<file path="src/rtl/spacedash_pkg.sv">
// Shared constants and types for the spaceDash button front-end.
// Latency: n/a (declarations only).
// Backpressure: n/a.
package spacedash_pkg;

    localparam int unsigned NUM_BTN = 4;

    // Channel index of each physical button on the GPIO header
    localparam int unsigned BTN_LEFT  = 0;
    localparam int unsigned BTN_RIGHT = 1;
    localparam int unsigned BTN_FIRE  = 2;
    localparam int unsigned BTN_START = 3;

    // Auto-repeat state: waiting for a press, or holding and counting
    typedef enum logic {
        RPT_IDLE = 1'b0,
        RPT_HOLD = 1'b1
    } rpt_state_t;

endpackage

</file>
<file path="src/rtl/button_conditioner_if.sv">
// Bundle of raw pins and conditioned button outputs between board wrapper and game.
// Latency: n/a (wires only).
// Backpressure: none; every output is a level or a single-cycle strobe.
interface button_conditioner_if #(
    parameter int unsigned NUM_BTN = spacedash_pkg::NUM_BTN
);
    logic [NUM_BTN-1:0] btn_raw_n;    // raw pins, active-low, asynchronous
    logic [NUM_BTN-1:0] btn_level;    // debounced level, 1 = pressed
    logic [NUM_BTN-1:0] btn_press;    // one-cycle strobe on accepted press
    logic [NUM_BTN-1:0] btn_release;  // one-cycle strobe on accepted release
    logic [NUM_BTN-1:0] btn_repeat;   // one-cycle auto-repeat strobe while held

    // Pin side drives the raw inputs and observes the conditioned outputs
    modport master (
        output btn_raw_n,
        input  btn_level,
        input  btn_press,
        input  btn_release,
        input  btn_repeat
    );

    // Conditioner side
    modport slave (
        input  btn_raw_n,
        output btn_level,
        output btn_press,
        output btn_release,
        output btn_repeat
    );
endinterface

</file>
<file path="src/rtl/btn_channel.sv">
// One button: 2-flop synchroniser, debounce counter, optional auto-repeat FSM.
// Latency: pin edge to level/press/release is 2 + DEBOUNCE_CYC cycles.
// Backpressure: none; strobes are single-cycle and cannot be stalled.
module btn_channel
    import spacedash_pkg::*;
#(
    parameter int unsigned DEBOUNCE_CYC  = 500000,
    parameter int unsigned REPEAT_DELAY  = 25000000,
    parameter int unsigned REPEAT_PERIOD = 5000000,
    parameter bit          REPEAT_EN     = 1'b0
) (
    input  logic clk_i,
    input  logic rst_i,
    input  logic raw_n_i,
    output logic level_o,
    output logic press_o,
    output logic release_o,
    output logic repeat_o
);

    // A one-cycle debounce window still needs a 1-bit counter
    localparam int unsigned  DW   = (DEBOUNCE_CYC > 1) ? $clog2(DEBOUNCE_CYC) : 1;
    localparam logic [DW-1:0] DMAX = DW'(DEBOUNCE_CYC - 1);

    logic [1:0]    sync_q;
    logic          sync_s;
    logic [DW-1:0] dcnt_q, dcnt_d;
    logic          level_q, level_d;
    logic          press_q, press_d;
    logic          release_q, release_d;

    assign sync_s = sync_q[1];

    // Two-flop synchroniser; the pin is inverted first so 1 means pressed
    always_ff @(posedge clk_i) begin
        if (rst_i) begin
            sync_q <= 2'b00;
        end else begin
            sync_q <= {sync_q[0], ~raw_n_i};
        end
    end

    // Debounce: count consecutive cycles that disagree with the level; any agreement restarts
    always_comb begin
        dcnt_d    = dcnt_q;
        level_d   = level_q;
        press_d   = 1'b0;
        release_d = 1'b0;
        if (sync_s == level_q) begin
            dcnt_d = '0;
        end else if (dcnt_q == DMAX) begin
            dcnt_d    = '0;
            level_d   = sync_s;
            press_d   = sync_s;
            release_d = ~sync_s;
        end else begin
            dcnt_d = dcnt_q + 1'b1;
        end
    end

    // Debounce state and registered strobes, updated together with the level
    always_ff @(posedge clk_i) begin
        if (rst_i) begin
            dcnt_q    <= '0;
            level_q   <= 1'b0;
            press_q   <= 1'b0;
            release_q <= 1'b0;
        end else begin
            dcnt_q    <= dcnt_d;
            level_q   <= level_d;
            press_q   <= press_d;
            release_q <= release_d;
        end
    end

    assign level_o   = level_q;
    assign press_o   = press_q;
    assign release_o = release_q;

    if (REPEAT_EN && (REPEAT_PERIOD == 0 || REPEAT_PERIOD > REPEAT_DELAY)) begin : g_bad_cfg
        $error("btn_channel: REPEAT_PERIOD must be in 1..REPEAT_DELAY");
    end

    if (REPEAT_EN) begin : g_rpt
        // rcnt only ever reaches REPEAT_DELAY-1 before it is reloaded
        localparam int unsigned   RW      = (REPEAT_DELAY > 1) ? $clog2(REPEAT_DELAY) : 1;
        localparam logic [RW-1:0] RFIRST  = RW'(REPEAT_DELAY - 1);
        localparam logic [RW-1:0] RRELOAD = RW'(REPEAT_DELAY - REPEAT_PERIOD);

        rpt_state_t    state_q, state_d;
        logic [RW-1:0] rcnt_q, rcnt_d;
        logic          repeat_q, repeat_d;

        // Repeat FSM: a release accepted this cycle wins over a repeat that falls due
        always_comb begin
            state_d  = state_q;
            rcnt_d   = rcnt_q;
            repeat_d = 1'b0;
            case (state_q)
                RPT_IDLE: begin
                    if (press_d) begin
                        state_d = RPT_HOLD;
                        rcnt_d  = '0;
                    end
                end
                RPT_HOLD: begin
                    if (release_d) begin
                        state_d = RPT_IDLE;
                        rcnt_d  = '0;
                    end else if (rcnt_q == RFIRST) begin
                        repeat_d = 1'b1;
                        rcnt_d   = RRELOAD;
                    end else begin
                        rcnt_d = rcnt_q + 1'b1;
                    end
                end
                default: begin
                    state_d = RPT_IDLE;
                    rcnt_d  = '0;
                end
            endcase
        end

        // Repeat FSM state register
        always_ff @(posedge clk_i) begin
            if (rst_i) begin
                state_q  <= RPT_IDLE;
                rcnt_q   <= '0;
                repeat_q <= 1'b0;
            end else begin
                state_q  <= state_d;
                rcnt_q   <= rcnt_d;
                repeat_q <= repeat_d;
            end
        end

        assign repeat_o = repeat_q;
    end else begin : g_no_rpt
        assign repeat_o = 1'b0;
    end

endmodule

</file>
<file path="src/rtl/button_conditioner.sv">
// Conditions the four spaceDash push-buttons: sync, debounce, press/release/repeat strobes.
// Latency: pin edge to level/strobe is 2 + DEBOUNCE_CYC cycles of CLOCK_50.
// Backpressure: none; consumers must sample single-cycle strobes every cycle.
module button_conditioner #(
    parameter int unsigned        NUM_BTN       = spacedash_pkg::NUM_BTN,
    parameter int unsigned        DEBOUNCE_CYC  = 500000,
    parameter int unsigned        REPEAT_DELAY  = 25000000,
    parameter int unsigned        REPEAT_PERIOD = 5000000,
    parameter logic [NUM_BTN-1:0] REPEAT_MASK   = NUM_BTN'(4'b0011)
) (
    input  logic                  CLOCK_50,
    input  logic                  reset,
    button_conditioner_if.slave   btn
);

    // One independent conditioner per button; repeat only where the mask enables it
    for (genvar i = 0; i < NUM_BTN; i++) begin : g_ch
        btn_channel #(
            .DEBOUNCE_CYC  (DEBOUNCE_CYC),
            .REPEAT_DELAY  (REPEAT_DELAY),
            .REPEAT_PERIOD (REPEAT_PERIOD),
            .REPEAT_EN     (REPEAT_MASK[i])
        ) u_ch (
            .clk_i     (CLOCK_50),
            .rst_i     (reset),
            .raw_n_i   (btn.btn_raw_n[i]),
            .level_o   (btn.btn_level[i]),
            .press_o   (btn.btn_press[i]),
            .release_o (btn.btn_release[i]),
            .repeat_o  (btn.btn_repeat[i])
        );
    end

endmodule

</file>
<file path="src/flat_wrapper.sv">
// flat-port wrapper written by rule: the top's interface ports become plain ports
module button_conditioner_flat 
#(
    parameter int unsigned        NUM_BTN       = spacedash_pkg::NUM_BTN,
    parameter int unsigned        DEBOUNCE_CYC  = 500000,
    parameter int unsigned        REPEAT_DELAY  = 25000000,
    parameter int unsigned        REPEAT_PERIOD = 5000000,
    parameter logic [NUM_BTN-1:0] REPEAT_MASK   = NUM_BTN'(4'b0011)
)
  (CLOCK_50, reset, btn_btn_raw_n, btn_btn_level, btn_btn_press, btn_btn_release, btn_btn_repeat);
  button_conditioner_if #(.NUM_BTN(NUM_BTN)) btn_i ();
  input  logic CLOCK_50;
  input  logic reset;
  input wire logic [$bits(btn_i.btn_raw_n)-1:0] btn_btn_raw_n;
  output wire logic [$bits(btn_i.btn_level)-1:0] btn_btn_level;
  output wire logic [$bits(btn_i.btn_press)-1:0] btn_btn_press;
  output wire logic [$bits(btn_i.btn_release)-1:0] btn_btn_release;
  output wire logic [$bits(btn_i.btn_repeat)-1:0] btn_btn_repeat;
  assign btn_i.btn_raw_n = btn_btn_raw_n;
  assign btn_btn_level = btn_i.btn_level;
  assign btn_btn_press = btn_i.btn_press;
  assign btn_btn_release = btn_i.btn_release;
  assign btn_btn_repeat = btn_i.btn_repeat;
  button_conditioner #(.NUM_BTN(NUM_BTN), .DEBOUNCE_CYC(DEBOUNCE_CYC), .REPEAT_DELAY(REPEAT_DELAY), .REPEAT_PERIOD(REPEAT_PERIOD), .REPEAT_MASK(REPEAT_MASK)) u_core (.CLOCK_50(CLOCK_50), .reset(reset), .btn(btn_i));
endmodule
</file>
<file path="config.mk">
export PLATFORM = ihp-sg13g2
export DESIGN_NAME = button_conditioner_flat
export DESIGN_NICKNAME = d
export VERILOG_FILES = /design/src/rtl/spacedash_pkg.sv /design/src/rtl/button_conditioner_if.sv /design/src/rtl/btn_channel.sv /design/src/rtl/button_conditioner.sv /design/src/flat_wrapper.sv
export SDC_FILE = /design/constraint.sdc
export NUM_CORES = 1
export LEC_CHECK = 0
export ABC_AREA = 1
export BUFFER_PORTS_ARGS = -buffer_cell sg13g2_buf_2
export CORE_ASPECT_RATIO = 0.6
export CORE_MARGIN = 20
export CORE_UTILIZATION = 38
export CTS_CLUSTER_DIAMETER = 80
export CTS_CLUSTER_SIZE = 5
export DETAILED_ROUTE_END_ITERATION = 6
export GPL_TIMING_DRIVEN = 0
export PLACE_DENSITY_LB_ADDON = 0.05
export SYNTH_ARGS = -nofsm -noshare
export SYNTH_HDL_FRONTEND = slang
export SYNTH_HIERARCHICAL = 1
export SYNTH_SLANG_ARGS = --single-unit
</file>
<file path="constraint.sdc">
create_clock -name CLOCK_50 -period 2.4 [get_ports CLOCK_50]
set_input_delay 0 -clock CLOCK_50 [delete_from_list [all_inputs] [get_ports CLOCK_50]]
set_output_delay 0 -clock CLOCK_50 [all_outputs]
set_load 0.005 [all_outputs]
</file>
==> out/metrics.cfg, run 1 <==
[clock_tree]
post-cts-setup-buffers=0
root_buffer=buf_8
clk_pin_slew_ps=20
cts_made_buffers=49
clkSinkCount=150
cts_tree=done
max-clock-path-buffers=3
post_cts_resized=0
cts_max_level=5
clock_latency_ps=370

[status]
status=complete, but fails checks
violations=max-fanout violations

[timing]
hold_viol_final=0
final.setup_skew_ps=7.88
drv_slew=0
fin_tns_setup_ps=0
max_slew.worst_pin.slew_ps=359
post-route-period-util=0.832
max_slew_margin=0.857
drv_fanout=1
rsz0062_at_grt=no
setup_viol=0
max_freq_mhz=501
period_needed_ps=2000

[job]
maxCapViolCount=0

[synth]
synth_top_area_share=0.554
yosysWarningCount=8
ys_ff_latch=150
avgSynthCellArea_um2=15.3
yosysSeqAreaShare=0.554
synth_area_leader_cell=dfrbpq_1
synth.top_cells.by_area=dfrbpq_1 (55%), nor2_1 (8.4%), nor3_1 (6.8%)
synthesis.instances=868
netlist_area_um2=13300
synthDistinctLibCells=31
ys.flop_type=dfrbpq_1

[drt]
wl_per_cell_um=18.3
drt-vias-per-instance=5.16
wl_metal3_mm=11.5
dr.first_iter.drc_count=162
drt-total-wl_mm=20.3
wl_metal2_mm=8.75
via_count=5723
wl_metal4_um=54
final_antenna_net_count=0
drt_pass1_iterations=4
drc=0

[worst_hold_path]
hold_class=in -> reg

[finish]
finalNetCount=1108
drive_above_1_share=0.101
fillCellCount=2031
final_common_cell=nor2_1
syn_to_final_growth_pct=22.4
layout_common_cells=nor2_1 (154), inv_1 (152), dfrbpq_1 (150), tiehi (150), nor3_1 (100)
utilization=0.481
diodes=0

[worst_setup_path]
critPathKind=reg -> reg
path_max_fanout=8
crit_path_start_kind=register
slowest_delay_ps=230
worstPathRequired_ps=2650
cp_cell_sequence=nand3_1 > inv_1 > nand2_1 > nor4_1 > and2_1 > nand2b_1 > nand2_1 > nor2_1 > nor2_2 > buf_1 > inv_1 > o21ai_1 > nor2_1
end_kind=register
critPathBufInv=3
arrival_ps=2240
cp_slowest_cell=buf_1
cpLargestDelayFamily=simple AND/OR/NAND/NOR gates

[floorplanning]
io_pins=22
dieArea_um2=51900
start_util=0.393
rows=37
tapCellCount=0
core_um2=33700
die_x_um=281
die_y_um=185

[pwr]
p_leak_nw=1150
netSwitchingFraction=0.147
vdd_ir_drop_max_uv=5010
switching_power_mw=0.931
powerDensity_nw_per_um2=390
p_total_mw=6.33
clkPwrFrac=0.452
p_int_mw=5.40
power_frac_comb=0.012
pwr-share-seq=0.536

[grt]
grt_start_max_net_pins=17
grt_pass1_wl_mm=33.6
grt_pass1_vias=6086
grt_use_total=0.0539
gr-total-overflow=0
antenna_found_initial=0

[placed_design]
port_buffers=19
gp_congestion=0.474
hpwl_mm=15.3

routing by layer:
layer,track usage,share of wire,vias to the layer above
Metal1,-,-,3252
Metal2,0.103,0.43,2456
Metal3,0.111,0.57,15
Metal4,0,0.0027,0
Metal5,0,0,-
registers in the layout (all words and copies together) (netlist names):
name,count
u_core/g_ch.u_ch/dcnt_q,76
u_core/g_ch.u_ch/g_rpt.rcnt_q,50
u_core/g_ch.u_ch/sync_q,8
u_core/g_ch.u_ch/level_o,4
u_core/g_ch.u_ch/press_o,4
u_core/g_ch.u_ch/release_o,4
u_core/g_ch.u_ch/g_rpt.state_q,2
u_core/g_ch.u_ch/repeat_o,2
final cells by class:
type                    instances  area [um^2]  area share
flip-flops and latches        150         7350       0.453
multi-input cells             560         5020       0.310
clock buffers                  49         1500      0.0927
tie cells                     152         1100      0.0680
inverters                     144          787      0.0485
repair buffers                 37          348      0.0215
plain buffers                   8         58.1     0.00358
clock inverters                10         54.4     0.00335
worst reg2reg max path, stage by stage, from the launching register on:
cell and delay (ps):
dfrbpq_1 200, nand3_1 130, inv_1 80, nand2_1 110
nor4_1 170, and2_1 150, nand2b_1 70, nand2_1 120
nor2_1 180, nor2_2 130, buf_1 230, inv_1 190
o21ai_1 70, nor2_1 50
power by group through the flow:
stage / Clock, mW / Sequential, mW / Combinational [mW]
2_1_floorplan: 0 / 3.42 / 0.0499
3_3_place_gp: 0 / 3.42 / 0.0662
3_5_place_dp: 0 / 3.42 / 0.0690
4_1_cts: 2.90 / 3.40 / 0.0741
5_1_grt: 3.02 / 3.40 / 0.0896
6_report: 2.86 / 3.40 / 0.0760
cells in the mapped netlist, types with 4 or more instances:
| library cell | count |
|---|---|
| nand2_1 | 90 |
| nor4_1 | 14 |
| tiehi | 4 |
| xnor2_1 | 6 |
| nor3_1 | 100 |
| nor3_2 | 18 |
| nand4_1 | 28 |
| dfrbpq_1 | 150 |
| nor2_1 | 154 |
| a22oi_1 | 8 |
| a21o_1 | 6 |
| nor2_2 | 6 |
| buf_1 | 8 |
| nor2b_2 | 6 |
| inv_1 | 142 |
| nand2_2 | 8 |
| nand3_1 | 20 |
| nand2b_1 | 16 |
| nor2b_1 | 16 |
| o21ai_1 | 20 |
| a21oi_1 | 28 |
cells by family after synthesis:
group,synth area share
other,0.00328
AND/OR/NAND/NOR,0.323
flip-flops,0.554
AO/OA/AOI/OAI,0.0473
XOR/XNOR,0.00876
buffers and inverters,0.0638
path summary, 6_finish.rpt:
kind / startpoint / to / slack, ps / cells past startpoint
worst max-delay path: u_core/g_ch[0].u_ch/dcnt_q[0] / u_core/g_ch[0].u_ch/g_rpt.rcnt_q[7] / 400 / 13
worst min-delay path: btn_btn_raw_n[3] / u_core/g_ch[3].u_ch/sync_q[0] / 110 / 3
worst max register to register: u_core/g_ch[0].u_ch/dcnt_q[0] / u_core/g_ch[0].u_ch/g_rpt.rcnt_q[7] / 400 / 13
worst min register to register: u_core/g_ch[2].u_ch/sync_q[0] / u_core/g_ch[2].u_ch/sync_q[1] / 250 / 1
through the flow:
step	worst slack, ps	hold WS [ps]	cells	area [um^2]
6_report	403	110	1110	16200
2_1_floorplan	950	52.8	1014	14300
3_3_place_gp	477	117	1033	14500
4_1_cts	408	78.5	1110	16200
3_5_place_dp	392	118	1046	14600
5_1_grt	153	87.1	1110	16200
repair_timing:
item | 4_1_cts | 5_1_grt
hold endpoints to repair | 6 | 0
hold buffers | 5 | 0
endpoints found under the setup margin | 0 | 0
(Power assumes the default switching activity.)
==> run 2, diff against run 1 <==
==> constraint.sdc (replaced) <==
create_clock -name CLOCK_50 -period 1.7 [get_ports CLOCK_50]
set_input_delay 0 -clock CLOCK_50 [delete_from_list [all_inputs] [get_ports CLOCK_50]]
set_output_delay 0 -clock CLOCK_50 [all_outputs]
set_load 0.005 [all_outputs]
==> run 2 against run 1 <==
  * The run still ends with max-fanout violations unresolved
  * Hold slack is essentially flat
  * Power grew 41%
  * First-iteration DRC count grew 6.8%
  * Wire length grew 3.8%
  * Final area grew 4.8%
  * Critical endpoint is now u_core/g_ch[3].u_ch/dcnt_q[18]
  * Largest cell class unchanged
==> out/metrics.cfg, run 2 (synthesized netlist as in run 1, its figures left out) <==
[finish]
largest_reg_flops=76
drive_above_1_share=0.151
finalNetCount=1171
layout_common_cells=tiehi (150), inv_1 (148), nor2_1 (144)
final_common_cell=tiehi
biggestRegsByFlops=u_core/g_ch.u_ch/dcnt_q: 76 flops, u_core/g_ch.u_ch/g_rpt.rcnt_q: 50 flops, u_core/g_ch.u_ch/sync_q: 8 flops
largest_register=u_core/g_ch.u_ch/dcnt_q
final_cells=1173
diodes=0
syn_to_final_growth_pct=28.2

[clock_tree]
clkSinkCount=150
root_buffer=buf_8
cts_tree=done
cts_max_level=5
clk_pin_slew_ps=20
clock_latency_ps=370
cts_made_buffers=49
max-clock-path-buffers=3

[worst_setup_path]
end_kind=register
cp_cell_sequence=nand3_1 > nor3_2 > nand4_1 > nor3_2 > nand4_1 > buf_2 > nor3_2 > nand3_1 > nand2b_2 > nor2b_2
crit_path_start_kind=register
cp_slowest_cell=dfrbpq_2
arrival_ps=1870
worstPathRequired_ps=1950
path_common_cell=nor3_2
path_max_fanout=4
slowest_delay_ps=190
critPathKind=reg -> reg

[timing]
post-route-period-util=0.954
drv_fanout=1
period_needed_ps=1620
final.setup_skew_ps=7.97
drv_slew=0
max_slew.worst_pin.slew_ps=276
holdWs_ps=110
max_freq_mhz=616
hold_viol_final=0
rsz0062_at_grt=yes
setup_viol=0
max_slew_margin=0.890

[job]
maxCapViolCount=0

[grt]
gr-total-overflow=0
grt_pass1_vias=6114
grt_pass1_wl_mm=34.1
antenna_found_initial=0
grt_use_total=0.0547
grt_start_max_net_pins=17

[drt]
final_antenna_net_count=0
drc=0
via_count=5971
wl_per_cell_um=18.0
dr.first_iter.drc_count=173
drt-total-wl_mm=21.1
drt_pass1_iterations=4
drt-vias-per-instance=5.09

[placed_design]
port_buffers=19
hpwl_mm=15.3
gp_congestion=0.474
dp_cells=1046

[pwr]
p_leak_nw=1110
powerDensity_nw_per_um2=527
vdd_ir_drop_max_uv=7210

[floorplanning]
dieArea_um2=51900
io_pins=22
die_y_um=185
rows=37
die_x_um=281
core_um2=33700
tapCellCount=0
start_util=0.393

[status]
violations=max-fanout violations
status=complete, but fails checks

[worst_hold_path]
hold_class=in -> reg

## run 2: what timing repair did
action	in CTS	in global routing
pin swaps	11	41
setup buffers	12	51
hold endpoints to repair	6	0
endpoints found under the setup margin	47	68
resized for setup	22	42
hold buffers	5	0
## run 2: where the power goes
part	total [mW]	switching [mW]	internal [mW]
clock network	4.04	1.23	2.80
logic	0.120	0.0842	0.0358
registers	4.80	0.00242	4.79
## run 2: final cells by class
cell class	count	area [um^2]
tie cells	152	1100
clock inverters	10	54.4
fillers	2012	16700
flip-flops and latches	150	7370
clock buffers	49	1500
repair buffers	100	922
multi-input cells	560	5190
plain buffers	8	58.1
inverters	144	795
## run 2: path summary, 6_finish.rpt
check	startpoint	to	slack (ps)	cells after the start
hold reg to reg	u_core/g_ch[2].u_ch/sync_q[0]	u_core/g_ch[2].u_ch/sync_q[1]	250	1
setup reg to reg	u_core/g_ch[3].u_ch/dcnt_q[0]	u_core/g_ch[3].u_ch/dcnt_q[18]	80	10
setup / recovery	u_core/g_ch[3].u_ch/dcnt_q[0]	u_core/g_ch[3].u_ch/dcnt_q[18]	80	10
hold / removal	btn_btn_raw_n[3]	u_core/g_ch[3].u_ch/sync_q[0]	110	3
## run 2: stage by stage
| stage | instance area (um^2) | power (mW) | util | setup slack (ps) | TNS [ps] |
|---|---|---|---|---|---|
| after floorplan | 14300 | 4.91 | - | 250 | 0 |
| after global placement | 14500 | 4.93 | 0.430 | -223 | -2680 |
| after detailed placement | 14600 | 4.93 | 0.433 | -308 | -4210 |
| after CTS | 16400 | 9.00 | 0.488 | 0.878 | 0 |
| after global routing | 17000 | 9.20 | 0.504 | -91.2 | -299 |
| final | 17000 | 8.95 | 0.504 | 77.8 | 0 |
## run 2: worst max-delay path, delay by kind of cell, from the launching register on
family / cells / cell delay, ps
DFF: 1 / 190
and+or+nand+nor: 9 / 1200
buffers and inverters: 1 / 120
## run 2: layer usage
metal / global-route usage / vias up / wire length, um
Metal4: 0 / 0 / 76
Metal2: 0.105 / 2569 / 9290
Metal5: 0 / - / 0
Metal3: 0.112 / 20 / 11800
Metal1: - / 3382 / -
==> run 3, diff against run 2 <==
--- a/config.mk
+++ b/config.mk
@@ -9,12 +9,12 @@
 export BUFFER_PORTS_ARGS = -buffer_cell sg13g2_buf_2
 export CORE_ASPECT_RATIO = 0.6
 export CORE_MARGIN = 20
-export CORE_UTILIZATION = 38
+export CORE_UTILIZATION = 50
 export CTS_CLUSTER_DIAMETER = 80
 export CTS_CLUSTER_SIZE = 5
 export DETAILED_ROUTE_END_ITERATION = 6
 export GPL_TIMING_DRIVEN = 0
-export PLACE_DENSITY_LB_ADDON = 0.05
+export PLACE_DENSITY_LB_ADDON = 0.2
 export SYNTH_ARGS = -nofsm -noshare
 export SYNTH_HDL_FRONTEND = slang
 export SYNTH_HIERARCHICAL = 1
==> run 3 against run 2 <==
  * The run ends with max-fanout violations, negative setup slack unresolved
  * Wire length up 5.2%
  * Sequential power about the same
  * Clock power about the same
  * Count of clock-buffer cells in the layout unchanged
  * Setup slack worse by 89 ps
  * Die area down 20%
  * Utilization up 17 points
  * Register-to-register slack worse by 90 ps
  * Fmax down 5.2%
  * Via count up 6.8%
  * Critical path depth up 1
==> out/metrics.cfg, run 3 (synthesized netlist as in run 1, its figures left out) <==
[timing]
rsz0062_at_grt=yes
holdWs_ps=114
post-route-period-util=1.01
hold_viol_final=0
setup_viol=1
final.setup_skew_ps=10.9
drv_slew=0
max_freq_mhz=584
period_needed_ps=1710
max_slew_margin=0.887
setup_ws_ps=-11.2
drv_fanout=1
max_slew.worst_pin.slew_ps=282

[finish]
drive_above_1_share=0.154
biggestRegsByFlops=u_core/g_ch.u_ch/dcnt_q: 76 flops, u_core/g_ch.u_ch/g_rpt.rcnt_q: 50 flops, u_core/g_ch.u_ch/sync_q: 8 flops
final_cells=1191
finalNetCount=1189
syn_to_final_growth_pct=29.3
diodes=0
largest_reg_flops=76
layout_common_cells=tiehi (150), inv_1 (148), nor2_1 (143)
largest_register=u_core/g_ch.u_ch/dcnt_q
final_common_cell=tiehi

[worst_setup_path]
path_max_fanout=4
slowest_delay_ps=190
worstPathRequired_ps=1950
arrival_ps=1960
critPathKind=reg -> reg
cp_cell_sequence=nand3_1 > nor3_2 > nand4_1 > buf_2 > nor3_2 > nand4_1 > buf_2 > nor3_2 > nand3_1 > nand2b_2 > nor2b_2
end_kind=register
crit_path_start_kind=register
path_common_cell=nor3_2
cp_slowest_cell=dfrbpq_2

[drt]
drt-vias-per-instance=5.36
final_antenna_net_count=0
drc=0
via_count=6378
drt-total-wl_mm=22.2
wl_per_cell_um=18.7
drt_pass1_iterations=4
dr.first_iter.drc_count=292

[pwr]
powerDensity_nw_per_um2=522
p_total_mw=8.96
netSwitchingFraction=0.148
pwr-share-seq=0.536
power_frac_comb=0.013
switching_power_mw=1.32
clkPwrFrac=0.451
vdd_ir_drop_max_uv=11800
p_leak_nw=605
p_int_mw=7.63

[worst_hold_path]
hold_class=in -> reg

[clock_tree]
cts_max_level=5
cts_made_buffers=49
clkSinkCount=150
cts_tree=done
root_buffer=buf_8
max-clock-path-buffers=3
clk_pin_slew_ps=30
clock_latency_ps=370

[grt]
gr-total-overflow=0
grt_pass1_wl_mm=34.7
grt_pass1_vias=6355
grt_use_total=0.0684
grt_start_max_net_pins=17
antenna_found_initial=0

[floorplanning]
rows=32
die_x_um=250
tapCellCount=0
start_util=0.523
die_y_um=166
core_um2=25400
dieArea_um2=41600
io_pins=22

[status]
violations=max-fanout violations, negative setup slack
status=complete, but fails checks

[placed_design]
hpwl_mm=15.2
port_buffers=19
gp_congestion=0.456
dp_cells=1046

[job]
maxCapViolCount=0

## run 3: repair_timing
item	in CTS	in global routing
gates resized for setup	18	49
setup buffers	6	75
hold buffers	5	0
endpoints found under the setup margin	25	72
pin swaps	5	46
hold endpoints to repair	9	0
## run 3: routing by layer
| metal | global-route usage | wire length [um] | share of wire |
|---|---|---|---|
| Metal2 | 0.147 | 10900 | 0.49 |
| Metal3 | 0.128 | 10700 | 0.48 |
| Metal4 | 0 | 583 | 0.026 |
| Metal5 | 0 | 24 | 0.0011 |
## run 3: final timing paths
| kind | start | end | slack (ps) | depth (start not counted) |
|---|---|---|---|---|
| worst max register to register | u_core/g_ch[3].u_ch/dcnt_q[0] | u_core/g_ch[3].u_ch/dcnt_q[18] | -10 | 11 |
| worst max-delay path | u_core/g_ch[3].u_ch/dcnt_q[0] | u_core/g_ch[3].u_ch/dcnt_q[18] | -10 | 11 |
| worst min register to register | u_core/g_ch[3].u_ch/sync_q[0] | u_core/g_ch[3].u_ch/sync_q[1] | 250 | 1 |
| worst min-delay path | btn_btn_raw_n[2] | u_core/g_ch[2].u_ch/sync_q[0] | 110 | 3 |
## run 3: worst max-delay path, delay by kind of cell, from the launching register on
family                 cells  cell delay [ps]
buffers and inverters      2              240
and+or+nand+nor            9             1170
DFF                        1              190
## run 3: layout make-up
cell class                 count  area (um^2)
buffer                         8         58.1
clock inverter                10         54.4
timing repair buffer         118         1030
clock buffer                  49         1500
inverter                     144          795
fill                        1254         8230
sequential                   150         7370
tie                          152         1100
multi-input combinational    560         5240
## run 3: power by group through the flow
| stage | Sequential (mW) | Combinational (mW) | Clock (mW) |
|---|---|---|---|
| after global placement | 4.84 | 0.0895 | 0 |
| final | 4.80 | 0.118 | 4.04 |
| after global routing | 4.80 | 0.137 | 4.24 |
| after CTS | 4.80 | 0.104 | 4.07 |
| after detailed placement | 4.84 | 0.0945 | 0 |
| after floorplan | 4.83 | 0.0705 | 0 |
## run 3: stage by stage
step           setup TNS [ps]  area [um^2]   util  setup slack, ps
6_report                -11.2        17100  0.676            -11.2
4_1_cts                     0        16400  0.645             2.80
3_5_place_dp            -1900        14600  0.575             -174
5_1_grt                 -1680        17100  0.676             -190
3_3_place_gp            -1140        14500  0.571             -115
2_1_floorplan               0        14300      -              250
